[src/rtl/ahb2apb_pkg_swc.sv]
// rtl/ahb2apb_pkg_swc.sv - shared types and constants for the AHB-to-APB bridge
package ahb2apb_pkg_swc;

  typedef enum logic [1:0] {
    ST_IDLE   = 2'd0,
    ST_SETUP  = 2'd1,
    ST_ACCESS = 2'd2
  } apb_state_t;

  localparam int DEF_TIMEOUT = 255;

  localparam logic [1:0] HTRANS_IDLE   = 2'b00;
  localparam logic [1:0] HTRANS_BUSY   = 2'b01;
  localparam logic [1:0] HTRANS_NONSEQ = 2'b10;
  localparam logic [1:0] HTRANS_SEQ    = 2'b11;

endpackage

[src/rtl/apb_slv_mux_swc.sv]
// rtl/apb_slv_mux_swc.sv - slave-index decode to one-hot select and response mux
module apb_slv_mux_swc #(
  parameter int NSLV = 4,
  parameter int IW   = $clog2(NSLV)
) (
  input  logic [IW-1:0]      idx,
  input  logic [NSLV*32-1:0] prdata,
  input  logic [NSLV-1:0]    pready,
  input  logic [NSLV-1:0]    pslverr,
  output logic [NSLV-1:0]    sel,
  output logic [31:0]        rdata,
  output logic               ready,
  output logic               slverr
);

  always_comb begin
    sel      = '0;
    sel[idx] = 1'b1;
    rdata    = prdata[{idx, 5'd0} +: 32];
    ready    = pready[idx];
    slverr   = pslverr[idx];
  end

endmodule

[src/rtl/ahb2apb_apbm_swc.sv]
// rtl/ahb2apb_apbm_swc.sv - APB master half of the AHB-to-APB bridge
module ahb2apb_apbm_swc
  import ahb2apb_pkg_swc::*;
#(
  parameter int NSLV      = 4,
  parameter int SLV_SHIFT = 12,
  parameter int TIMEOUT   = DEF_TIMEOUT
) (
  input  logic               hclk,
  input  logic               hrstn,
  input  logic               wreq,
  input  logic [31:0]        wbuffdata,
  input  logic [31:0]        wbuffaddr,
  input  logic               rreq,
  input  logic [31:0]        rbuffaddr,
  output logic [31:0]        rbuffdata,
  output logic               done,
  output logic               err,
  output logic [NSLV-1:0]    psel,
  output logic               penable,
  output logic               pwrite,
  output logic [31:0]        paddr,
  output logic [31:0]        pwdata,
  input  logic [NSLV*32-1:0] prdata,
  input  logic [NSLV-1:0]    pready,
  input  logic [NSLV-1:0]    pslverr
);

  localparam int IW = $clog2(NSLV);
  localparam int CW = (TIMEOUT > 0) ? $clog2(TIMEOUT + 1) : 1;
  // Counter value during the last ACCESS cycle allowed before abort.
  localparam logic [CW-1:0] CNT_LAST = (TIMEOUT > 0) ? CW'(TIMEOUT - 1) : '0;

  apb_state_t      state, nstate;
  logic [IW-1:0]   idx;
  logic [CW-1:0]   cnt;
  logic [NSLV-1:0] dec_sel;
  logic [31:0]     sel_rdata;
  logic            sel_ready, sel_err;
  logic            start, tmo;

  apb_slv_mux_swc #(.NSLV(NSLV), .IW(IW)) u_mux (
    .idx    (idx),
    .prdata (prdata),
    .pready (pready),
    .pslverr(pslverr),
    .sel    (dec_sel),
    .rdata  (sel_rdata),
    .ready  (sel_ready),
    .slverr (sel_err)
  );

  assign start = (state == ST_IDLE) && (wreq || rreq);
  assign tmo   = (TIMEOUT != 0) && (state == ST_ACCESS) && (cnt == CNT_LAST);

  always_ff @(posedge hclk or negedge hrstn) begin
    if (!hrstn) state <= ST_IDLE;
    else        state <= nstate;
  end

  always_comb begin
    nstate = state;
    case (state)
      ST_IDLE:   if (wreq || rreq) nstate = ST_SETUP;
      ST_SETUP:  nstate = ST_ACCESS;
      ST_ACCESS: if (sel_ready || tmo) nstate = ST_IDLE;
      default:   nstate = ST_IDLE;
    endcase
  end

  always_comb begin
    psel    = '0;
    penable = 1'b0;
    case (state)
      ST_SETUP:  psel = dec_sel;
      ST_ACCESS: begin
        psel    = dec_sel;
        penable = 1'b1;
      end
      default: ;
    endcase
  end

  // Write wins over a simultaneous read; the read is dropped.
  always_ff @(posedge hclk or negedge hrstn) begin
    if (!hrstn) begin
      paddr  <= '0;
      pwdata <= '0;
      pwrite <= 1'b0;
      idx    <= '0;
    end else if (state == ST_IDLE) begin
      if (wreq) begin
        paddr  <= wbuffaddr;
        pwdata <= wbuffdata;
        pwrite <= 1'b1;
        idx    <= wbuffaddr[SLV_SHIFT +: IW];
      end else if (rreq) begin
        paddr  <= rbuffaddr;
        pwdata <= '0;
        pwrite <= 1'b0;
        idx    <= rbuffaddr[SLV_SHIFT +: IW];
      end
    end
  end

  always_ff @(posedge hclk or negedge hrstn) begin
    if (!hrstn)                                  cnt <= '0;
    else if (start)                              cnt <= '0;
    else if (state == ST_ACCESS && cnt != '1)    cnt <= cnt + 1'b1;
  end

  // A ready on the final allowed cycle takes precedence over the timeout.
  always_ff @(posedge hclk or negedge hrstn) begin
    if (!hrstn) begin
      done      <= 1'b0;
      err       <= 1'b0;
      rbuffdata <= '0;
    end else begin
      done <= 1'b0;
      err  <= 1'b0;
      if (state == ST_ACCESS) begin
        if (sel_ready) begin
          done <= 1'b1;
          err  <= sel_err;
          if (!pwrite) rbuffdata <= sel_rdata;
        end else if (tmo) begin
          done <= 1'b1;
          err  <= 1'b1;
          if (!pwrite) rbuffdata <= '0;
        end
      end
    end
  end

endmodule
[config.mk]
export PLATFORM = ihp-sg13g2
export DESIGN_NAME = ahb2apb_apbm_swc
export DESIGN_NICKNAME = d
export VERILOG_FILES = /design/src/rtl/ahb2apb_pkg_swc.sv /design/src/rtl/apb_slv_mux_swc.sv /design/src/rtl/ahb2apb_apbm_swc.sv
export SDC_FILE = /design/constraint.sdc
export NUM_CORES = 1
export LEC_CHECK = 0
export BUFFER_PORTS_ARGS = -buffer_cell sg13g2_buf_1
export CORE_MARGIN = 24
export CORE_UTILIZATION = 50
export CTS_CLUSTER_DIAMETER = 120
export DETAILED_ROUTE_END_ITERATION = 16
export PLACE_DENSITY = 0.95
export SYNTH_ARGS = -nofsm -noshare
export SYNTH_HDL_FRONTEND = slang
export SYNTH_SLANG_ARGS = --single-unit
[constraint.sdc]
create_clock -name hclk -period 2.7 [get_ports hclk]
set_clock_uncertainty 0.15 [all_clocks]
set_input_delay 0.27 -clock hclk [delete_from_list [all_inputs] [get_ports hclk]]
set_output_delay 0.27 -clock hclk [all_outputs]
set_load 0.05 [all_outputs]
==> results of run 1 <==
==> synthesized netlist by cell type <==
| cell type | number | share of area |
|---|---|---|
| dfrbpq_1 | 109 | 0.53 |
| inv_1 | 76 | 0.041 |
| nand2_1 | 71 | 0.052 |
| o21ai_1 | 67 | 0.061 |
| a21oi_1 | 38 | 0.035 |
| mux4_1 | 35 | 0.13 |
| nor2b_1 | 33 | 0.030 |
| a22oi_1 | 32 | 0.035 |
| buf_1 | 29 | 0.021 |
| nor2_1 | 9 | 0.0065 |
| and2_1 | 8 | 0.0073 |
| buf_2 | 7 | 0.0064 |
| nand3_1 | 5 | 0.0045 |
| buf_8 | 4 | 0.0094 |
| nand2b_1 | 4 | 0.0036 |
| mux2_1 | 3 | 0.0054 |
| a21o_1 | 2 | 0.0025 |
| and3_1 | 2 | 0.0025 |
| nand4_1 | 2 | 0.0022 |
| nor3_1 | 2 | 0.0018 |
| a21oi_2 | 1 | 0.0015 |
| and4_1 | 1 | 0.0015 |
| buf_4 | 1 | 0.0015 |
| nand3b_1 | 1 | 0.0013 |
==> path summary, 6_finish.rpt <==
path | to | slack (ns) | cells past startpoint
min reg2reg | paddr[10]$_DFFE_PN0P_ | 0.13 | 2
max in group asynchronous | rbuffdata[12]$_DFFE_PN0P_ | 1.50 | 4
max | psel[2] | 0.68 | 5
min | pwdata[9]$_DFFE_PN0P_ | 0.02 | 3
max reg2reg | rbuffdata[24]$_DFFE_PN0P_ | 0.75 | 6
min in group asynchronous | state[1]$_DFFE_PN0P_ | 0.19 | 1
==> final cells by class <==
class / count / area (sq um)
clock inverter: 3 / 16.33
sequential: 109 / 5340
inverter: 76 / 413.7
timing repair buffer: 421 / 3173
multi-input combinational: 316 / 3856
clock buffer: 17 / 749.3
fill: 824 / 5655
==> stage by stage <==
stage / hold WS [ns] / cell area, sq um / utilization
6_report: 0.01923 / 13550 / 0.7055
5_1_grt: 0.0003191 / 13550 / 0.7055
3_5_place_dp: 0.1256 / 12570 / 0.6546
3_3_place_gp: 0.1197 / 12570 / 0.6546
4_1_cts: 0.001303 / 13450 / 0.7004
2_1_floorplan: 0.1490 / 9992 / -
==> power by group through the flow <==
stage | Combinational [W] | Clock, W | Sequential [W]
4_1_cts | 0.00316 | 0.00136 | 0.00335
3_5_place_dp | 0.00312 | 0 | 0.00336
2_1_floorplan | 0.00129 | 0 | 0.00435
6_report | 0.00317 | 0.00134 | 0.00335
3_3_place_gp | 0.00304 | 0 | 0.00333
5_1_grt | 0.00335 | 0.00142 | 0.00339
==> critical path: stages (launching register included) <==
cell and delay (ns):
dfrbpq_1 0.26, buf_1 0.31, buf_1 0.27, nand2_1 0.10, nor2_1 0.12, buf_1 0.24
==> registers in the layout, indices dropped and copies added (netlist names) <==
signal     flops
pwrite         1
pwdata        32
err            1
paddr         32
rbuffdata     32
done           1
cnt            8
state          2
==> routing by layer <==
layer / up-vias / part of all wire / routed length, microns / track usage
Metal5: - / 0.0042 / 136 / 0.001071
Metal4: 12 / 0.049 / 1584 / 0.002713
Metal3: 247 / 0.47 / 15140 / 0.1887
Metal2: 2631 / 0.47 / 15230 / 0.2797
Metal1: 2769 / - / - / -
==> cells by family (layout without fill, tap and decap cells) <==
kind of cell / count (synthesis) / after routing
AOI/OAI and AO/OA: 140 / 140
and+or+nand+nor: 138 / 138
buffers and inverters: 117 / 517
DFF: 109 / 109
muxes: 38 / 38
==> results by group, run 1 <==
Outcome
  – Status: finished, violations left
  – Failing checks: max-fanout violations

Die
  – Initial core utilization: 0.5203
  – Chip height: ~190 microns
  – Die width: 189.4 microns
  – Core area: 19200 sq um
  – Io pins: 340
  – Well Taps: 0
  – Site Rows: 36
  – Die area: 35860 sq um

Setup path
  – Worst EP arrival: 1.60 ns
  – CP Launch Type: flip-flop
  – Worst EP required: 2.28 ns
  – Top fanout value on the critical path: 8
  – Crit path from: paddr[13]$_DFFE_PN0P_
  – Worst r2r src: paddr[13]$_DFFE_PN0P_
  – Crit path kind: flip-flop to primary output
  – CP Capture Type: primary output

Power
  – Leakage: 457.0 nW
  – Final Total Pwr: 0.007858 W
  – Sequential Power Share: 0.426
  – P_int: 0.005035 W
  – Switching pwr: 0.002822 W
  – Maximum vdd drop: 14.87 mV
  – Clock share of power: 0.170
  – Sw Share: 0.3592
  – PwrDens: 580.0 nW/um^2
  – Comb pwr share: 0.404

Route
  – Average wire per standard cell: between 30 and 40 microns
  – DRC: 0
  – Post-Route WL: 32090 microns
  – Iter 0 DRT Violations: around 470
  – Antenna-violating nets left: 0
  – Vias after detailed routing: 5659
  – Router iterations before antenna repair: 6
  – DR vias/cell: 6.007

Place
  – Routability-driven placement congestion ratio: 0.6545
  – I/O Buffers: between 300 and 400
  – Placed insts: 909
  – Pre-CTS setup slack: 0.8188 ns
  – DPL Wire Length: 26220 microns

Logic synthesis
  – Mux cell area share after synthesis: 0.1389
  – Post-synthesis simple-gate area fraction: 0.1128
  – Largest family of logic cells by synthesized area: multiplexers
  – XOR/XNOR Fraction of Synth Area: 0
  – Synth unique cells: 24
  – Seq/Total Area, Yosys: 0.5345
  – YS warnings: 1
  – Syn_area_per_cell: between 15 and 20 sq um
  – Syn Inst Count: 542
  – #FFs+latches synth: 109
  – Synth Cell Area: 9992 sq um
  – Synth Net Count: ~780
  – Compound-Gate Fraction of Synth Area: 0.1341

GRT
  – Vias in the first global route: 5564
  – Total congestion overflow: 0
  – First-pass GRT wire length: 45050 microns
  – Antenna violations before repair: 0
  – Gr usage total: 0.1156
  – Largest net degree at the start of global routing: 17

Layout
  – Fraction of layout cells with a size suffix above 1: 0.01911
  – Commonest non-fill, non-tap cell in the layout: buf_1
  – ANT cells: 0
  – Nets: 1177
  – Most frequent cells in the layout: 408 x buf_1, 109 x dfrbpq_1, 79 x inv_1, 71 x nand2_1, 67 x o21ai_1
  – Post-Layout Cell Count: 942
  – Layout area overhead: 35.59%

Hold path
  – Hold Crit Class: input port to flip-flop
  – Worst hold start: wbuffdata[9]

Timing
  – Setup Total Neg Slack: 0 ns
  – Worst Max-Slew Pin Slew: about 0.41 ns
  – Final critical-path setup slack: just under 0.7 ns
  – Slew Viols, Final: 0
  – RSZ-0062 raised after global routing: no
  – Final setup viols: 0
  – Relative slew slack: 0.8354
  – Max Fclk: about 500 MHz
  – Final Hold Fails: 0
  – Min Tclk post-route: 2.020 ns
  – Pins over their fanout limit: 1
  – Period utilization: 0.7480

Clock tree
  – Max clock buf depth: 2
  – Post-CTS resize count: 0
  – CTS Hold Buffers Added: 7
  – CTS root buf: buf_8
  – CTS tree: done
  – Postcts setup bufs: 0
  – Skew-Pair Late Insertion Delay: 0.29 ns
  – H-Tree Depth: 4
  – Reg clk slew, reported paths: roughly 0.030 ns
  – Num CTS Buffers: 17
  – Clock tree sinks: between 100 and 150

Job
  – Max_cap viols: 0
Note: power is estimated with default switching activity, not from simulation.
==> run 2: changes to the inputs <==
--- a/config.mk
+++ b/config.mk
@@ -7,10 +7,10 @@
 export LEC_CHECK = 0
 export BUFFER_PORTS_ARGS = -buffer_cell sg13g2_buf_1
 export CORE_MARGIN = 24
-export CORE_UTILIZATION = 50
+export CORE_UTILIZATION = 42
 export CTS_CLUSTER_DIAMETER = 120
 export DETAILED_ROUTE_END_ITERATION = 16
-export PLACE_DENSITY = 0.95
+export PLACE_DENSITY = 0.89
 export SYNTH_ARGS = -nofsm -noshare
 export SYNTH_HDL_FRONTEND = slang
 export SYNTH_SLANG_ARGS = --single-unit
==> constraint.sdc (replaced) <==
create_clock -name hclk -period 1.7 [get_ports hclk]
set_clock_uncertainty 0.15 [all_clocks]
set_input_delay 0.17 -clock hclk [delete_from_list [all_inputs] [get_ports hclk]]
set_output_delay 0.17 -clock hclk [all_outputs]
set_load 0.05 [all_outputs]
==> run 2 against run 1 <==
Net effect:
- the flow still finishes with violations (max-fanout violations)
- wire length increased by 8.1%
- largest cell class unchanged
- critical path depth unchanged
- critical endpoint is now rbuffdata[17]$_DFFE_PN0P_
- first-iteration DRC count shrank 8.5%
- die area up 14%
==> results by group, run 2 (synthesized netlist as in run 1, its figures left out) <==
Power
  – Leakage: 644.3 nW (+41%)
  – Final Total Pwr: 0.01266 W (+61%)
  – PwrDens: 845.4 nW/um^2 (+46%)
  – Maximum vdd drop: 8.448 mV (-43%)

Setup path
  – Critical-path cell with the highest stage delay: buf_1
  – CP cell instances: buf_1, buf_1, mux4_1, nand2_1, o21ai_1
  – Slowest Stage Delay on Critical Path: 0.37 ns (+0.06 ns)
  – Worst EP required: 1.72 ns (-0.56 ns)
  – Most frequent CP cell: buf_1
  – CP Capture Type: flip-flop
  – Top fanout value on the critical path: 8 (unchanged)
  – Crit path kind: flip-flop to flip-flop
  – Worst EP arrival: 1.58 ns (-0.02 ns)
  – CP Launch Type: flip-flop

Route
  – Router iterations before antenna repair: 5 (-1)
  – DR vias/cell: 5.859 (-2.5%)
  – Post-Route WL: 34690 microns (+8.1%)
  – Iter 0 DRT Violations: 428 (-8.5%)
  – DRC: 0 (unchanged)
  – Average wire per standard cell: 33.55 microns (-1.5%)
  – Vias after detailed routing: 6058 (+7.1%)
  – Antenna-violating nets left: 0 (unchanged)

Clock tree
  – Reg clk slew, reported paths: 0.03 ns (about the same)
  – Num CTS Buffers: 17 (unchanged)
  – H-Tree Depth: 4 (unchanged)
  – CTS tree: done
  – Clock tree sinks: 109 (unchanged)
  – Max clock buf depth: 2 (unchanged)
  – Postcts setup bufs: 0 (unchanged)
  – CTS root buf: buf_8
  – CTS Hold Buffers Added: 91 (+84)
  – Post-CTS resize count: 0 (unchanged)
  – Skew-Pair Late Insertion Delay: 0.29 ns (about the same)

Timing
  – Slew Viols, Final: 0 (unchanged)
  – Pins over their fanout limit: 1 (unchanged)
  – Final Hold Fails: 0 (unchanged)
  – Min Tclk post-route: 1.554 ns
  – Period utilization: 0.9143
  – Worst Hold Margin: 0.01469 ns (-0.004534 ns)
  – RSZ-0062 raised after global routing: no
  – Max Fclk: 643.4 MHz
  – Final setup viols: 0 (unchanged)
  – Worst Max-Slew Pin Slew: 0.4165 ns (+0.003673 ns)
  – Relative slew slack: 0.8339 (-0.001464)
  – Setup Total Neg Slack: 0 ns (unchanged)

Layout
  – Most frequent cells in the layout: 415 x buf_1, 109 x dfrbpq_1, 92 x dlygate4sd3_1, 79 x inv_1, 71 x nand2_1
  – Largest registers: paddr (32), pwdata (32), rbuffdata (32)
  – Fraction of layout cells with a size suffix above 1: 0.02321 (+0.004103)
  – Commonest non-fill, non-tap cell in the layout: buf_1
  – ANT cells: 0 (unchanged)
  – Layout area overhead: 49.85%
  – Fillers: 1083 (+31%)
  – Nets: 1269 (+7.8%)

Place
  – I/O Buffers: 339 (unchanged)
  – DPL Wire Length: 26370 microns (+0.59%)
  – Routability-driven placement congestion ratio: 0.6407 (-2.1%)

GRT
  – Total congestion overflow: 0 (unchanged)
  – Vias in the first global route: 6031 (+8.4%)
  – Largest net degree at the start of global routing: 17 (unchanged)
  – Gr usage total: 0.1100 (-0.005597)
  – Antenna violations before repair: 0 (unchanged)
  – First-pass GRT wire length: 49800 microns (+11%)

Outcome
  – Failing checks: max-fanout violations
  – Status: finished, violations left

Job
  – Max_cap viols: 0 (unchanged)

Hold path
  – Hold Crit Class: input port to flip-flop

Die
  – Die area: 40900 sq um (+14%)
  – Die width: 202.2 microns (+6.8%)
  – Site Rows: 40 (+11%)
  – Io pins: 340 (unchanged)
  – Initial core utilization: 0.4289 (-0.09142)
  – Well Taps: 0 (unchanged)
  – Core area: 23300 sq um (+21%)
  – Chip height: 202.2 microns (+6.8%)
==> run 2: cell count changes in the layout (fill, tap and decap cells not counted) <==
| cell | before | now |
|---|---|---|
| buf_2 | 0 | 4 |
| buf_1 | 408 | 415 |
| buf_8 | 1 | 3 |
| dlygate4sd3_1 | 13 | 92 |
==> run 2: critical path, delay by kind of cell (launching register included) <==
kind | cells | cell delay (ns)
compound gates | 1 | 0.06
mux | 1 | 0.33
buf+inv | 2 | 0.57
flops | 1 | 0.27
simple gates | 1 | 0.05
==> run 2: final cells by class <==
cell class                 instances  area, sq um  area share
multi-input combinational        316         3856      0.2575
clock buffer                      17        749.3     0.05005
sequential                       109         5340      0.3566
clock inverter                     3        16.33    0.001091
inverter                          76        413.7     0.02763
timing repair buffer             513         4598      0.3071
==> run 2: final timing paths <==
kind                       cells past startpoint                         to             startpoint  slack [ns]
min in group asynchronous                      1      pwdata[6]$_DFFE_PN0P_                  hrstn        0.09
max in group asynchronous                      3      paddr[20]$_DFFE_PN0P_                  hrstn        0.79
max reg2reg                                    5  rbuffdata[17]$_DFFE_PN0P_  paddr[13]$_DFFE_PN0P_        0.15
min reg2reg                                    2      paddr[27]$_DFFE_PN0P_  paddr[27]$_DFFE_PN0P_        0.13
max                                            5  rbuffdata[17]$_DFFE_PN0P_  paddr[13]$_DFFE_PN0P_        0.15
min                                            4       paddr[1]$_DFFE_PN0P_           rbuffaddr[1]        0.01
==> run 2: through the flow <==
step / std cells / setup WS, ns / utilization / cell area [sq um]
final: 1034 / 0.1457 / 0.6427 / 14970
after global placement: 920 / 0.2444 / 0.5447 / 12690
after floorplan: 542 / 0.1650 / - / 9992
after CTS: 1033 / 0.1454 / 0.6420 / 14960
after detailed placement: 922 / 0.1300 / 0.5453 / 12700
after global routing: 1034 / 0.04927 / 0.6427 / 14970
==> run 2: power by group <==
part,internal (W),switching (W),total (W)
clock,0.00141,0.000726,0.00214
sequential,0.00496,0.000368,0.00533
combinational,0.00177,0.00342,0.00519
total,0.00815,0.00451,0.0127
==> run 2: layer usage <==
metal   vias up  wire [microns]  GRT usage
Metal3      219           13950     0.1557
Metal5        -               7          0
Metal2     2889           19210     0.2964
Metal4        2            1531   0.004254
Metal1     2948               -          -
==> run 3: changes to the inputs <==
==> constraint.sdc (replaced) <==
create_clock -name hclk -period 1.7 [get_ports hclk]
set_clock_uncertainty 0.15 [all_clocks]
set_input_delay 0.17 -clock hclk [delete_from_list [all_inputs] [get_ports hclk]]
set_output_delay 0.17 -clock hclk [all_outputs]
set_load 0.1 [all_outputs]
==> run 3 against run 2 <==
Net effect:
- clock power hardly changed
- cell count is 0.48% lower
- maximum frequency is 0.50% lower
- the flow still finishes with violations (max-fanout violations)
- wire length is 0.37% higher
==> results by group, run 3 (synthesized netlist as in run 1, its figures left out) <==
Layout
  – ANT cells: 0 (unchanged)
  – Commonest non-fill, non-tap cell in the layout: buf_1
  – Most frequent cells in the layout: 399 x buf_1, 109 x dfrbpq_1, 93 x dlygate4sd3_1, 79 x inv_1, 71 x nand2_1
  – Post-Layout Cell Count: 1029 (-0.48%)
  – Final Instance Area: 14970 sq um (about the same)
  – Layout area overhead: 49.86% (about the same)
  – Fraction of layout cells with a size suffix above 1: 0.03693 (+0.01372)
  – Nets: 1264 (-0.39%)
  – Largest registers: paddr (32), pwdata (32), rbuffdata (32)

Power
  – Leakage: 650.6 nW (+0.99%)
  – PwrDens: 968.3 nW/um^2 (+15%)
  – Maximum vdd drop: 35.83 mV (+320%)

Clock tree
  – Skew-Pair Late Insertion Delay: 0.29 ns (about the same)
  – Postcts setup bufs: 0 (unchanged)
  – CTS tree: done
  – Reg clk slew, reported paths: 0.03 ns (about the same)
  – Clock tree sinks: 109 (unchanged)
  – H-Tree Depth: 4 (unchanged)
  – Max clock buf depth: 2 (unchanged)
  – Num CTS Buffers: 17 (unchanged)
  – CTS root buf: buf_8

Timing
  – Relative slew slack: 0.8052 (-0.02873)
  – Min Tclk post-route: 1.562 ns (+0.007777 ns)
  – Period utilization: 0.9189 (+0.004575)
  – Pins over their fanout limit: 1 (unchanged)
  – RSZ-0062 raised after global routing: no
  – Worst Max-Slew Pin Slew: 0.4885 ns (+0.07204 ns)
  – Max Fclk: 640.2 MHz (-0.50%)
  – Final setup viols: 0 (unchanged)
  – Final Hold Fails: 0 (unchanged)
  – Slew Viols, Final: 0 (unchanged)

Die
  – Chip height: 202.2 microns (unchanged)
  – Io pins: 340 (unchanged)
  – Initial core utilization: 0.4289 (unchanged)
  – Die area: 40900 sq um (unchanged)
  – Well Taps: 0 (unchanged)
  – Die width: 202.2 microns (unchanged)
  – Site Rows: 40 (unchanged)
  – Core area: 23300 sq um (unchanged)

Job
  – Max_cap viols: 0 (unchanged)

Setup path
  – WP depth: 4 (-1)
  – Crit path kind: flip-flop to primary output
  – Critical-path cell with the highest stage delay: dfrbpq_1
  – CP cell instances: buf_1, buf_1, and3_2, buf_4
  – Worst EP arrival: 1.24 ns (-0.34 ns)
  – Most frequent CP cell: buf_1
  – Worst reg2reg path depth: 5 (unchanged)
  – CP Capture Type: primary output
  – Cell family with most CP delay: buffers and inverters
  – Worst EP required: 1.38 ns (-0.34 ns)
  – Slowest Stage Delay on Critical Path: 0.26 ns (-0.11 ns)
  – CP Launch Type: flip-flop
  – Top fanout value on the critical path: 6 (-2)
  – WP buf/inv: 3 (+1)

GRT
  – Gr usage total: 0.1102 (+0.0001871)
  – GR Util Metal2: 0.3023 (+0.005850)
  – Grt Metal3 use: 0.1508 (-0.004891)
  – Vias in the first global route: 5831 (-3.3%)
  – Layer with the highest usage: Metal2
  – First-pass GRT wire length: 49470 microns (-0.65%)
  – Total congestion overflow: 0 (unchanged)
  – Largest net degree at the start of global routing: 17 (unchanged)
  – Antenna violations before repair: 0 (unchanged)
  – Metal4 GRT Util: 0.005531 (+0.001276)

Place
  – DP Area: 12690 sq um (-0.11%)
  – Placed insts: 916 (-0.65%)
  – Routability-driven placement congestion ratio: 0.6224 (-2.9%)
  – I/O Buffers: 339 (unchanged)
  – DPL Wire Length: 26330 microns (-0.16%)

Route
  – Antenna-violating nets left: 0 (unchanged)
  – WL Metal2: 19030 microns (-0.94%)
  – Iter 0 DRT Violations: 392 (-8.4%)
  – Average wire per standard cell: 33.84 microns (+0.86%)
  – Router iterations before antenna repair: 4 (-1)
  – Metal4 WL: 2118 microns (+38%)
  – Vias after detailed routing: 6060 (+0.033%)
  – DRC: 0 (unchanged)
  – Post-Route WL: 34820 microns (+0.37%)
  – DR vias/cell: 5.889 (+0.52%)
  – Metal3 wire len: 13630 microns (-2.3%)

Hold path
  – Hold-critical path depth: 4 (unchanged)
  – Hold Crit Class: input port to flip-flop

Outcome
  – Failing checks: max-fanout violations
  – Status: finished, violations left
## run 3: final timing paths
kind                                             from  slack, ns                        end
worst min-delay path                    rbuffaddr[12]       0.01      paddr[12]$_DFFE_PN0P_
worst min register to register  paddr[19]$_DFFE_PN0P_       0.14      paddr[19]$_DFFE_PN0P_
worst max-delay path            paddr[12]$_DFFE_PN0P_       0.14                    psel[3]
min in group asynchronous                       hrstn       0.11   rbuffdata[1]$_DFFE_PN0P_
worst max register to register  paddr[13]$_DFFE_PN0P_       0.21  rbuffdata[24]$_DFFE_PN0P_
max in group asynchronous                       hrstn       0.81     pwdata[15]$_DFFE_PN0P_
## run 3: area by class of cell
type,instances,area (sq um)
clock buffer,17,749.3
clock inverter,3,16.33
fill,1075,8323
inverter,76,413.7
multi-input combinational,316,3865
sequential,109,5340
timing repair buffer,508,4590
## run 3: timing repair
action | CTS | global route
gates resized for setup | 0 | 0
hold buffers | 93 | 0
hold endpoints to repair | 63 | 0
## run 3: tightest hold or removal path: cells and delay by family
| family | cells | cell delay (ns) |
|---|---|---|
| AO/OA/AOI/OAI | 2 | 0.13 |
| buffers and inverters | 1 | 0.05 |
| AND/OR/NAND/NOR | 1 | 0.07 |
## run 3: where the power goes
group | switching (W) | total (W) | internal [W]
sequential | 0.000380 | 0.00534 | 0.00496
clock | 0.000717 | 0.00213 | 0.00141
combinational | 0.00524 | 0.00703 | 0.00179
total | 0.00633 | 0.0145 | 0.00816
## run 3: metrics by stage
step / worst slack (ns) / utilization / setup TNS, ns / total power [W] / hold WS [ns]
5_1_grt: 0.02238 / 0.6428 / 0 / 0.01501 / 0.01409
3_5_place_dp: 0.2202 / 0.5447 / 0 / 0.01217 / 0.1250
2_1_floorplan: -0.04019 / - / -0.04019 / 0.01083 / 0.1170
4_1_cts: 0.1039 / 0.6428 / 0 / 0.01446 / 0.004634
3_3_place_gp: 0.2669 / 0.5447 / 0 / 0.01204 / 0.1199
6_report: 0.1379 / 0.6428 / 0 / 0.01450 / 0.01067
## run 3: layer usage
| metal | vias to the layer above | share of wire |
|---|---|---|
| Metal1 | 2952 | - |
| Metal4 | 5 | 0.061 |
| Metal2 | 2823 | 0.55 |
| Metal3 | 280 | 0.39 |
| Metal5 | - | 0.0013 |
